$ cat config.mk
export PLATFORM = asap7
export DESIGN_NAME = fpu_issue
export DESIGN_NICKNAME = d
export VERILOG_FILES = /design/src/rtl/fpu_issue.sv
export SDC_FILE = /design/constraint.sdc
export NUM_CORES = 1
export LEC_CHECK = 0
export ABC_AREA = 1
export BUFFER_PORTS_ARGS = -buffer_cell BUFx3_ASAP7_75t_R
export CORE_UTILIZATION = 43
export CORNER = BC
export CTS_BUF_LIST = BUFx4_ASAP7_75t_R BUFx8_ASAP7_75t_R BUFx16f_ASAP7_75t_R
export CTS_CLUSTER_SIZE = 8
export DETAILED_ROUTE_END_ITERATION = 10
export PLACE_DENSITY = 0.84
export SETUP_SLACK_MARGIN = 50.0
export SKIP_LAST_GASP = 1
export SLEW_MARGIN = 25
export SYNTH_ARGS = -nofsm -noshare
export SYNTH_HDL_FRONTEND = slang
export SYNTH_SLANG_ARGS = --single-unit
$ cat constraint.sdc
# times in ps, capacitances in fF
create_clock -name clk -period 240 [get_ports clk]
set_input_delay 12 -clock clk [delete_from_list [all_inputs] [get_ports clk]]
set_output_delay 12 -clock clk [all_outputs]
set_load 1 [all_outputs]
$ cat src/rtl/fpu_issue.sv
// fpu_issue: single-op issue/sequencer in front of the fpu result-mux block.
// Accepts one FP op from execute, strobes the selected operator one-hot, waits
// for its result and hands data and tag back to writeback. Only one op is in
// flight at a time.
// Optional macro FPU_WDT_EN: adds a WAIT-state watchdog that returns an error
// response after TIMEOUT_CYC cycles without fpu_out_valid.
module fpu_issue #(
    parameter int TAG_W       = 6,
    parameter int TIMEOUT_CYC = 64
) (
    input  logic             clk,
    input  logic             rst,
    input  logic             req_valid,
    output logic             req_ready,
    input  logic [3:0]       req_op,
    input  logic [31:0]      req_a,
    input  logic [31:0]      req_b,
    input  logic [7:0]       req_cmp_op,
    input  logic [TAG_W-1:0] req_tag,
    output logic [9:0]       fpu_in_valid,
    input  logic             fpu_in_ready,
    output logic [31:0]      fpu_a,
    output logic [31:0]      fpu_b,
    output logic [7:0]       fpu_cmp_op,
    input  logic [31:0]      fpu_out,
    input  logic             fpu_out_valid,
    output logic             rsp_valid,
    input  logic             rsp_ready,
    output logic [31:0]      rsp_data,
    output logic [TAG_W-1:0] rsp_tag,
    output logic             rsp_err
);

    typedef enum logic [1:0] {IDLE, ISSUE, WAIT, DONE} state_t;
    state_t state;

`ifdef FPU_WDT_EN
    localparam int CNT_W = $clog2(TIMEOUT_CYC + 1);
    logic [CNT_W-1:0] wdt_cnt;
`else
    // Timeout only matters when the watchdog is built in.
    logic [31:0] wdt_unused;
    assign wdt_unused = 32'(TIMEOUT_CYC);
`endif

    // New work is only taken while nothing is in flight.
    assign req_ready = (state == IDLE);

    // Sequencer: accept, strobe operator until accepted, wait for result, hold response.
    always_ff @(posedge clk or posedge rst) begin
        if (rst) begin
            state        <= IDLE;
            fpu_in_valid <= '0;
            fpu_a        <= '0;
            fpu_b        <= '0;
            fpu_cmp_op   <= '0;
            rsp_valid    <= 1'b0;
            rsp_data     <= '0;
            rsp_tag      <= '0;
            rsp_err      <= 1'b0;
`ifdef FPU_WDT_EN
            wdt_cnt      <= '0;
`endif
        end else begin
            case (state)
                IDLE: begin
                    if (req_valid) begin
                        fpu_a      <= req_a;
                        fpu_b      <= req_b;
                        fpu_cmp_op <= req_cmp_op;
                        rsp_tag    <= req_tag;
                        if (req_op >= 4'd1 && req_op <= 4'd9) begin
                            fpu_in_valid <= 10'd1 << req_op;
                            state        <= ISSUE;
                        end else begin
                            // Illegal opcode: never touches an operator.
                            rsp_data  <= '0;
                            rsp_err   <= 1'b1;
                            rsp_valid <= 1'b1;
                            state     <= DONE;
                        end
                    end
                end
                ISSUE: begin
                    if (fpu_in_ready) begin
                        fpu_in_valid <= '0;
                        if (fpu_out_valid) begin
                            // Zero-latency operator answered in the accept cycle.
                            rsp_data  <= fpu_out;
                            rsp_err   <= 1'b0;
                            rsp_valid <= 1'b1;
                            state     <= DONE;
                        end else begin
                            state <= WAIT;
`ifdef FPU_WDT_EN
                            wdt_cnt <= '0;
`endif
                        end
                    end
                end
                WAIT: begin
                    if (fpu_out_valid) begin
                        rsp_data  <= fpu_out;
                        rsp_err   <= 1'b0;
                        rsp_valid <= 1'b1;
                        state     <= DONE;
                    end
`ifdef FPU_WDT_EN
                    else if (wdt_cnt == CNT_W'(TIMEOUT_CYC - 1)) begin
                        rsp_data  <= '0;
                        rsp_err   <= 1'b1;
                        rsp_valid <= 1'b1;
                        state     <= DONE;
                    end else begin
                        wdt_cnt <= wdt_cnt + CNT_W'(1);
                    end
`endif
                end
                DONE: begin
                    if (rsp_ready) begin
                        rsp_valid <= 1'b0;
                        state     <= IDLE;
                    end
                end
                default: state <= IDLE;
            endcase
        end
    end

endmodule
# Word-level counts from Yosys, hierarchy flattened
# Cells that the tools add are included.
[classes] n_lt_le_gt_ge=2 eq_ne=9 shift=1 n_mux=25 reduce_logical=9
[op_table] operator="$mux 32" count=4
[op_table] operator="$pmux 32 s3" count=1
[op_table] operator="$mux 10" count=3
[op_table] operator="$pmux 10 s2" count=1
[op_table] operator="$reduce_and 4->1" count=4
[op_table] operator="$mux 2" count=5
[op_table] operator="$ne 2x2->1 const B" count=5
[op_table] operator="$shl 1x4->10 const A" count=1
[op_table] operator="$mux 1" count=8
[op_table] operator="$pmux 2 s4" count=1
[op_table] operator="$eq 2x2->1 const B" count=2
[op_table] operator="$ge 4x1->1 const B" count=1
[op_table] operator="$le 4x4->1 const B" count=1
[op_table] operator="$pmux 1 s4" count=1
[op_table] operator="$pmux 1 s3" count=1
[op_table] operator="$reduce_bool 3->1" count=1
[op_table] operator="$eq 2x1->1 const B" count=1
[op_table] operator="$logic_not 2->1" count=1
[op_table] operator="$ne 2x1->1 const B" count=1
[op_table] operator="$reduce_and 2->1" count=1
[op_table] operator="$reduce_bool 2->1" count=1
[op_table] operator="$logic_and 1x1->1" count=1
[word_totals] register_bits=124 input_bits=120

# Depth between registers and ports, before layout
# Gate-level depths: netlist of run 1.
[depth] depth_word=5 depth_mapped=8 mapped_depth_nobuf=7

# Worst setup path before layout of run 1
# OpenSTA, ideal clock, no wires.
[synth_timing] path_kind="register to register" startpoint="reg state[0]" endpoint="reg fpu_in_valid[0]" arrival_time_ps=176.9 path_slack_ps=48.5 path_stages_with_launch=9 n_path_buf=1 cell_sequence="DFFASRHQNx1 BUFx6f NAND2x2 NOR2x1 NOR2x2 NAND2x2 INVx4 NAND2x2 AND2x4"
[synth_between] elab_chain_len=3
[synth_lines] element="from (decl)" line_no="35" rtl="state_t state;"
[synth_lines] element="from (signal assigned)" line_no="52" rtl="state <= IDLE;"
[synth_lines] element="from (signal assigned)" line_no="74" rtl="state <= ISSUE;"
[synth_lines] element="from (signal assigned)" line_no="80" rtl="state <= DONE;"
[synth_lines] element="$eq 2x1->1 / $logic_not 2->1 (equally long branches)" line_no="65" rtl="case (state)"
[synth_lines] element="$ne 2x2->1 (no source line), or another cell as far along"
[synth_lines] element="$reduce_and 4->1 (no source line)"
[synth_lines] element="to (signal assigned)" line_no="73" rtl="fpu_in_valid <= 10'd1 << req_op;"
[synth_lines] element="to (decl)" line_no="20" rtl="output logic [9:0] fpu_in_valid,"
# Parallel ways exist; a longest one is shown, timed or not.
# A chain may end at the register's enable or synchronous reset.

# Final worst setup path of run 1
[layout_timing] startpoint="reg state[1]" endpoint="reg fpu_a[21]"
[layout_between] elab_chain_len=2
[layout_lines] element="$logic_not 2->1" line_no="65"
[layout_lines] element="$reduce_and 2->1 (no source line)"
[layout_lines] element="to (signal assigned)" line_no="68" rtl="fpu_a <= req_a;"
[layout_lines] element="to (decl)" line_no="22" rtl="output logic [31:0] fpu_a,"
# No other way between the ends.

==> impl_metrics.py, run 1 <==
metrics = {
    "drt": {
        "routed_wl_mm": 3.61,
        "drtIter0Drc": 247,
        "dr_total_vias": 10400,
        "ant_nets": 0,
        "wl_per_cell_um": 2.21,
        "drt-vias-per-instance": 6.38,
        "drc": 0,
        "firstDrtPassIters": 4,
    },
    "floorplanning": {
        "io_pins": 243,
        "die_y_um": 16.2,
        "dieWidth_um": 16.2,
        "core_um2": 199,
        "row_count": 52,
        "start_util_pct": 43.8,
        "die_area_um2": 264,
    },
    "finish": {
        "drive_gt1_share_pct": 56.0,
        "syn2layout_area_growth_pct": 89.4,
        "fin_nets": 1636,
        "antenna_cells": 0,
    },
    "clock_network": {
        "cts_tree": "built",
        "clock_sinks": 124,
        "numCtsBuffers": 17,
        "root_buffer": "BUFx4",
        "h-tree-depth": 4,
        "clk_latency_ps": 78,
        "clk_pin_slew_ps": 12,
        "clk_path_buf_depth": 2,
    },
    "logic_synthesis": {
        "synthArstFlopShare_pct": 100,
        "synth_seq_cells": 124,
        "synth_top_cells_by_area": "DFFASRHQNx1 (54%), OAI21x1 (12%), AO21x1 (8.0%)",
        "ys_top_cells_by_count": "INVx1 (131), DFFASRHQNx1 (124), OAI21x1 (87)",
        "synth_flop_cell": "DFFASRHQNx1",
        "syn_area_um2": 87.2,
        "yosysWarnings": 1,
        "yosysMostFrequentCell": "INVx1",
        "synth_top_area_share_pct": 53.9,
        "yosysUniqueCellTypes": 28,
        "yosysTopAreaCell": "DFFASRHQNx1",
        "synthCells": 611,
        "synth.avg_cell_area_um2": 0.143,
        "ys_seq_area_share_pct": 53.9,
    },
    "status": {
        "status": "finished, violations left",
        "violations": "negative hold slack",
    },
    "sta": {
        "hold_violations": 10,
        "max_freq_mhz": 4960,
        "worst_clock_skew_ps": 5.87,
        "rsz0062_at_grt": "yes",
        "tightest_slew_ps": 105,
        "min_period_ps": 202,
        "drv_slew": 0,
        "final.period_utilization_pct": 84.0,
        "hold_slack_ps": -5.44,
        "setup_viol": 0,
        "timing.setup.tns_ps": 0,
        "slew_headroom_pct": 67.3,
    },
    "hold_path": {
        "hold_start": "req_b[18]",
        "hp-class": "in2reg",
        "hold_end": "fpu_b[18]$_DFFE_PP0P_",
        "holdPathStages": 6,
    },
    "critical_path": {
        "cp_data_required_time_ps": 300,
        "worst_path_max_delay_cell": "DFFASRHQNx1",
        "reg2reg_slack_ps": 38,
        "path_cells": "NAND2x2 -> INVx3 -> BUFx3 -> NAND2x2 -> BUFx6f -> BUFx6f -> AO21x1",
        "reg2reg_from": "state[1]$_DFFE_PP0P_",
        "critPathTopFamily": "buffers and inverters",
        "max_stage_delay_ps": 50,
        "crit-reg2reg-capture": "fpu_a[21]$_DFFE_PP0P_",
        "r2r_cells": 7,
        "crit_arrival_ps": 261,
        "worstSetupStartpointType": "flip-flop",
        "cp-end-kind": "flip-flop",
        "worstSetupPathType": "reg2reg",
        "critPathBufInv": 4,
        "crit_fanout": 20,
    },
    "power": {
        "leakage_nw": 90.7,
        "peakVddDrop_uv": 11700,
        "power.density_nw_per_um2": 32100,
    },
    "global_routing": {
        "overflow": 0,
        "grt_first_pass_wirelength_mm": 4.08,
        "first_global_vias": 7918,
        "grt_max_degree": 60,
        "grt_use_total_pct": 12.1,
    },
    "place": {
        "port-buffer-count": 242,
        "dp_hpwl_mm": 1.51,
        "place_congestion": 0.565,
    },
    "run": {
        "drv_cap": 0,
    },
}
## worst max-delay path by stage
stage                         startpoint  depth (start not counted)  slack (ps)                          end
floorplan           state[0]$_DFFE_PP0P_                          8          48  fpu_in_valid[0]$_DFFE_PP0P_
global placement    state[1]$_DFFE_PP0P_                          7          37     rsp_data[22]$_DFFE_PP0P_
detailed placement  state[1]$_DFFE_PP0P_                          7          33     rsp_data[27]$_DFFE_PP0P_
CTS                 state[0]$_DFFE_PP0P_                          4          38                    req_ready
global route        state[0]$_DFFE_PP0P_                          7          35    fpu_cmp_op[2]$_DFFE_PP0P_
finish              state[1]$_DFFE_PP0P_                          7          38        fpu_a[21]$_DFFE_PP0P_
## logic make-up after synthesis
family          synth area share (%)
compound gates                  20.1
simple gates                    14.9
buf+inv                         10.9
flops                           53.9
other cells                   0.0501
xor+xnor                       0.184
## registers in the layout (all words and copies together) (netlist names)
name          cells
fpu_a            32
fpu_b            32
rsp_data         32
fpu_in_valid     10
fpu_cmp_op        8
rsp_tag           6
state             2
rsp_err           1
rsp_valid         1
## worst register-to-register path, delay by kind of cell, from the launching register on
kind	cells	stage delay (ps)
DFF	1	50
and+or+nand+nor	2	40
AOI/OAI and AO/OA	1	22
buffers and inverters	4	71
## final cells by class
cell class                 count  area, um^2
clock buffer                  18        5.41
clock inverter                13        1.33
fill                         585        34.2
inverter                     136        6.17
multi-input combinational    310        31.1
sequential                   124        47.0
tap                          104        3.03
tie                          124        5.42
timing repair buffer         803        65.7
## placed cells by master (no fill, tap or decap), drive strengths merged
cell type	count
NOR2	7
OAI22	2
BUF	821
OR5	4
TIEHI	124
DFFASRHQN	124
NOR3	1
INV	148
OR4	5
CKINVDC	1
NAND2	40
XOR2	1
AND3	78
AO21	81
NAND3	2
AND2	2
OAI21	87
## through the flow
| step | utilization (%) | setup WS (ps) | std cells | cell area [um^2] | total power [mW] |
|---|---|---|---|---|---|
| global route | 82.9 | 34.7 | 1632 | 165 | 5.42 |
| finish | 82.9 | 38.3 | 1632 | 165 | 5.30 |
| floorplan | - | 48.5 | 734 | 92.6 | 2.74 |
| CTS | 71.9 | 38.2 | 1346 | 143 | 4.98 |
| detailed placement | 58.2 | 33.3 | 1060 | 116 | 3.44 |
| global placement | 58.2 | 36.7 | 1060 | 116 | 3.42 |
## per-layer routing
layer  track usage, %  wire length [um]  vias up
M1                  -                 -     3624
M2               25.8               955     5409
M3               24.9              1960     1179
M4               4.39               535      189
M5               4.05               164        2
M6                  0                 0        2
M7                  0                 0        -
## what timing repair did
action                     CTS  global route
hold endpoints to repair   248           108
hold buffers               225           273
pin swaps                    8             2
setup buffers               23             9
cloned                       7             4
gates resized for setup     41            15
setup endpoints to repair  108            67
## report_power, final
part           internal (mW)  total [mW]  switching, mW
logic                   1.42        2.90           1.48
registers               1.17        1.29          0.120
clock network          0.700        1.11          0.413
(Power assumes the default switching activity.)
==> run 2, diff against run 1 <==
Clock period 240 ps to 167 ps, I/O delays scaled along.
==> impl_metrics.py, run 2 (synthesized netlist as in run 1, its figures left out) <==
metrics = {
    "drt": {
        "wl_per_cell_um": 2.56,
        "drtIter0Drc": 213,
        "drc": 0,
        "ant_nets": 0,
        "routed_wl_mm": 4.50,
        "drt-vias-per-instance": 6.64,
        "firstDrtPassIters": 4,
        "dr_total_vias": 11700,
    },
    "finish": {
        "fin_nets": 1763,
        "fillers": 559,
        "drive_gt1_share_pct": 61.5,
        "layout_common_cells": "BUFx2 (535), BUFx3 (338), DFFASRHQNx1 (124), TIEHIx1 (124), INVx1 (102)",
        "antenna_cells": 0,
        "mostFrequentLayoutCell": "BUFx2",
        "reg_top3": "fpu_a x32, fpu_b x32, rsp_data x32",
        "utilization_pct": 89.4,
        "syn2layout_area_growth_pct": 104,
    },
    "critical_path": {
        "r2r_cells": 9,
        "worstSetupPathType": "reg2reg",
        "reg2reg_from": "state[1]$_DFFE_PP0P_",
        "worstSetupStartpointType": "flip-flop",
        "reg2reg_slack_ps": -42,
        "cp-end-kind": "flip-flop",
        "crit-reg2reg-capture": "rsp_data[10]$_DFFE_PP0P_",
        "crit_fanout": 7,
        "crit_arrival_ps": 279,
        "cp_data_required_time_ps": 237,
    },
    "run": {
        "drv_cap": 0,
    },
    "sta": {
        "rsz0062_at_grt": "yes",
        "max_freq_mhz": 4780,
        "slew_headroom_pct": 69.3,
        "hold_slack_ps": -22.2,
        "tightest_slew_ps": 98.2,
        "final.period_utilization_pct": 125,
        "hold_violations": 17,
        "worst_clock_skew_ps": 5.68,
        "setup_viol": 125,
        "fin_ws_ps": -42.0,
        "min_period_ps": 209,
        "drv_slew": 0,
    },
    "clock_network": {
        "root_buffer": "BUFx4",
        "cts_tree": "built",
        "clock_sinks": 124,
        "clk_pin_slew_ps": 12,
        "h-tree-depth": 4,
        "numCtsBuffers": 17,
        "clk_latency_ps": 78,
        "clk_path_buf_depth": 2,
    },
    "global_routing": {
        "grt_max_degree": 46,
        "first_global_vias": 8839,
        "overflow": 0,
        "grt_first_pass_wirelength_mm": 4.64,
        "grt_use_total_pct": 14.0,
    },
    "place": {
        "place_congestion": 0.566,
        "dp_hpwl_mm": 1.62,
        "place_ws_ps": -19.7,
        "port-buffer-count": 242,
    },
    "hold_path": {
        "hold_start": "req_a[19]",
        "holdPathStages": 5,
        "hold_end": "fpu_a[19]$_DFFE_PP0P_",
        "hp-class": "in2reg",
    },
    "power": {
        "power.total_mw": 8.40,
        "leakage_nw": 101,
        "power.density_nw_per_um2": 47200,
        "peakVddDrop_uv": 17700,
    },
    "status": {
        "violations": "negative hold slack, negative setup slack",
        "status": "finished, violations left",
    },
    "floorplanning": {
        "io_pins": 243,
        "core_um2": 199,
        "die_y_um": 16.2,
        "die_area_um2": 264,
        "start_util_pct": 43.8,
        "dieWidth_um": 16.2,
        "row_count": 52,
    },
}
-- run 2: final cells by class --
cell class	instances	area, um^2	area share, %
Clock buffer	17	5.23	2.94
Clock inverter	15	1.60	0.900
Inverter	136	6.59	3.70
Multi-Input combinational cell	313	32.1	18.0
Sequential cell	124	47.0	26.4
Tap cell	104	3.03	1.70
Tie cell	124	5.42	3.04
Timing Repair Buffer	927	77.2	43.3
-- run 2: worst max-delay path by stage --
stage                               startpoint                          end  slack [ps]  cells after the start
after floorplan           state[0]$_DFFE_PP0P_  fpu_in_valid[0]$_DFFE_PP0P_         -22                      8
after global placement    state[0]$_DFFE_PP0P_     rsp_data[29]$_DFFE_PP0P_         -15                      8
after detailed placement  state[0]$_DFFE_PP0P_     rsp_data[30]$_DFFE_PP0P_         -20                      8
after CTS                 state[0]$_DFFE_PP0P_                    req_ready         -30                      5
after global routing      state[1]$_DFFE_PP0P_     rsp_data[10]$_DFFE_PP0P_         -48                     10
final                     state[1]$_DFFE_PP0P_     rsp_data[10]$_DFFE_PP0P_         -42                      9
-- run 2: per-layer routing --
| layer | track usage (%) | routed length (um) | vias up |
|---|---|---|---|
| M3 | 31.0 | 2400 | 1447 |
| M4 | 4.18 | 609 | 343 |
| M1 | - | - | 3883 |
| M6 | 0 | 2 | 2 |
| M5 | 5.37 | 413 | 4 |
| M2 | 27.5 | 1070 | 6003 |
| M7 | 0 | 3 | - |
-- run 2: timing repair --
item	4_1_cts	5_1_grt
gates resized for setup	103	20
pin swaps	29	31
endpoints found under the setup margin	247	247
gates cloned	19	0
setup buffers	57	30
hold buffers	240	295
hold endpoints to repair	248	122
-- run 2: through the flow --
step | TNS [ps] | area [um^2] | hold slack (ps) | instances
after floorplan | -636 | 93.4 | 12.3 | 734
after global placement | -814 | 119 | 21.9 | 1087
after global routing | -3170 | 178 | -23.8 | 1760
after detailed placement | -1067 | 119 | 22.0 | 1087
after CTS | -1880 | 153 | -37.7 | 1435
final | -2780 | 178 | -22.2 | 1760
-- run 2: power by group --
group / switching (mW) / total [mW] / internal [mW]
Sequential: 0.214 / 1.90 / 1.68
Clock: 0.647 / 1.64 / 0.993
Combinational: 2.40 / 4.87 / 2.46
Total: 3.26 / 8.40 / 5.14
-- run 2: critical path, stage by stage, from the launching register on --
cell,delay [ps]
DFFASRHQNx1,50
NAND2x2,19
BUFx3,19
NOR2x1,12
NOR2x2,17
OAI21x1,19
BUFx6f,19
BUFx12f,14
OAI21x1,14
OAI21x1,13
==> run 3, diff against run 2 <==
Settings changed: BUFFER_PORTS_ARGS -buffer_cell BUFx3_ASAP7_75t_R to not set, DONT_BUFFER_PORTS set to 1, PLACE_DENSITY 0.84 to not set, PLACE_DENSITY_LB_ADDON set to 0.25.
==> impl_metrics.py, run 3 (synthesized netlist as in run 1, its figures left out) <==
metrics = {
    "clock_network": {
        "clk_latency_ps": 78,
        "h-tree-depth": 4,
        "root_buffer": "BUFx4",
        "clock_sinks": 124,
        "cts_tree": "built",
        "numCtsBuffers": 17,
        "clk_pin_slew_ps": 11,
        "clk_path_buf_depth": 2,
    },
    "sta": {
        "slew_headroom_pct": 30.1,
        "setup_viol": 124,
        "max_freq_mhz": 5110,
        "rsz0062_at_grt": "yes",
        "hold_slack_ps": -30.8,
        "tightest_slew_ps": 224,
        "hold_violations": 124,
        "final.period_utilization_pct": 117,
        "min_period_ps": 196,
        "worst_clock_skew_ps": 5.71,
        "fin_ws_ps": -28.5,
        "drv_slew": 0,
    },
    "critical_path": {
        "cp-end-kind": "flip-flop",
        "crit_fanout": 6,
        "worstSetupPathType": "reg2reg",
        "worstSetupStartpointType": "flip-flop",
        "cp_data_required_time_ps": 228,
        "max_stage_delay_ps": 49,
        "path_cells": "BUFx3 -> BUFx6f -> NOR2x2 -> INVx2 -> AO21x2 -> INVx4 -> BUFx6f -> BUFx12f -> OAI21x1 -> OAI21x1",
        "worst_path_max_delay_cell": "DFFASRHQNx1",
        "crit_arrival_ps": 257,
    },
    "finish": {
        "antenna_cells": 0,
        "utilization_pct": 70.0,
        "syn2layout_area_growth_pct": 59.9,
        "drive_gt1_share_pct": 46.6,
        "fin_nets": 1302,
        "fillers": 744,
        "layout_common_cells": "BUFx2 (399), DFFASRHQNx1 (124), TIEHIx1 (124), INVx1 (93), OAI21x1 (87)",
        "mostFrequentLayoutCell": "BUFx2",
        "reg_top3": "fpu_a x32, fpu_b x32, rsp_data x32",
    },
    "floorplanning": {
        "die_y_um": 16.2,
        "start_util_pct": 43.8,
        "row_count": 52,
        "io_pins": 243,
        "die_area_um2": 264,
        "core_um2": 199,
        "dieWidth_um": 16.2,
    },
    "global_routing": {
        "grt_first_pass_wirelength_mm": 3.43,
        "grtUsagem2_pct": 20.1,
        "overflow": 0,
        "use_m4_pct": 5.39,
        "grt_use_total_pct": 10.2,
        "busiest_layer": "M3",
        "use_m3_pct": 21.1,
        "first_global_vias": 6741,
        "grt_max_degree": 81,
    },
    "place": {
        "dp_hpwl_mm": 1.48,
        "place_congestion": 0.557,
        "place_ws_ps": -20.2,
        "port-buffer-count": 0,
    },
    "drt": {
        "dr_total_vias": 8303,
        "ant_nets": 0,
        "drt-vias-per-instance": 6.39,
        "firstDrtPassIters": 6,
        "routed_wl_mm": 2.64,
        "drtIter0Drc": 171,
        "drc": 0,
        "wl_per_cell_um": 2.03,
    },
    "power": {
        "power.density_nw_per_um2": 48400,
        "peakVddDrop_uv": 14800,
        "leakage_nw": 73.1,
    },
    "status": {
        "status": "finished, violations left",
        "violations": "negative hold slack, negative setup slack",
    },
    "run": {
        "drv_cap": 0,
    },
    "hold_path": {
        "hp-class": "in2reg",
    },
}
-- run 3: cell types whose count changed in the layout (fill, tap and decap cells not counted), sizes merged --
| cell | change |
|---|---|
| BUF | -455 |
| INV | -3 |
| CKINVDC | -1 |
| NAND2 | -1 |
| NOR2 | -1 |
-- run 3: power breakdown --
group,internal [mW],total [mW],switching (mW),leakage [nW]
clock network,1.05,1.60,0.547,6.32
registers,1.69,1.86,0.175,13.7
logic,1.46,3.29,1.83,53.0
total,4.19,6.75,2.56,73.1
-- run 3: through the flow --
step           setup TNS [ps]  instance area [um^2]  cells  total power [mW]
2_1_floorplan            -636                  93.4    734              3.98
3_3_place_gp            -1122                  97.2    836              4.35
3_5_place_dp            -1419                  97.2    836              4.39
4_1_cts                 -2002                   123   1078              6.52
5_1_grt                 -2813                   140   1299              6.93
6_report                -2307                   140   1299              6.75
-- run 3: routing by layer --
metal  part of all wire, %  vias to the layer above  wire length, um
M1                       -                     2958                -
M2                      28                     4353              732
M3                      52                      826             1380
M4                      14                      166              380
M5                     5.6                        0              148
M6                       0                        0                0
M7                       0                        -                0
-- run 3: cell type report --
class                           count  area, um^2  area share [%]
Clock buffer                       21        5.79            4.15
Clock inverter                     11       0.831           0.596
Inverter                          136        6.71            4.81
Multi-Input combinational cell    311        31.2            22.4
Sequential cell                   124        47.0            33.7
Tap cell                          104        3.03            2.17
Tie cell                          124        5.42            3.89
Timing Repair Buffer              468        39.5            28.3
-- run 3: worst paths after layout --
path                                              from                           to  slack, ps  cells past startpoint
max in group asynchronous                          rst        fpu_a[24]$_DFFE_PP0P_         71                      7
max                               state[1]$_DFFE_PP0P_     rsp_data[31]$_DFFE_PP0P_        -29                     10
min                                        fpu_out[14]     rsp_data[14]$_DFFE_PP0P_        -31                      5
min reg2reg                fpu_in_valid[2]$_DFFE_PP0P_  fpu_in_valid[2]$_DFFE_PP0P_         47                      3
max reg2reg                       state[1]$_DFFE_PP0P_     rsp_data[31]$_DFFE_PP0P_        -29                     10
min in group asynchronous                          rst        fpu_b[11]$_DFFE_PP0P_          7                      6
-- run 3: critical path, delay by kind of cell, from the launching register on --
family	cells	cell delay, ps
compound gates	3	39
buf+inv	6	79
flops	1	49
simple gates	1	8
-- run 3: timing repair --
item | CTS | global route
hold endpoints to repair | 248 | 124
endpoints found under the setup margin | 247 | 247
setup buffers | 16 | 3
cloned | 13 | 0
hold buffers | 181 | 218
gates resized for setup | 60 | 29
pin swaps | 15 | 12
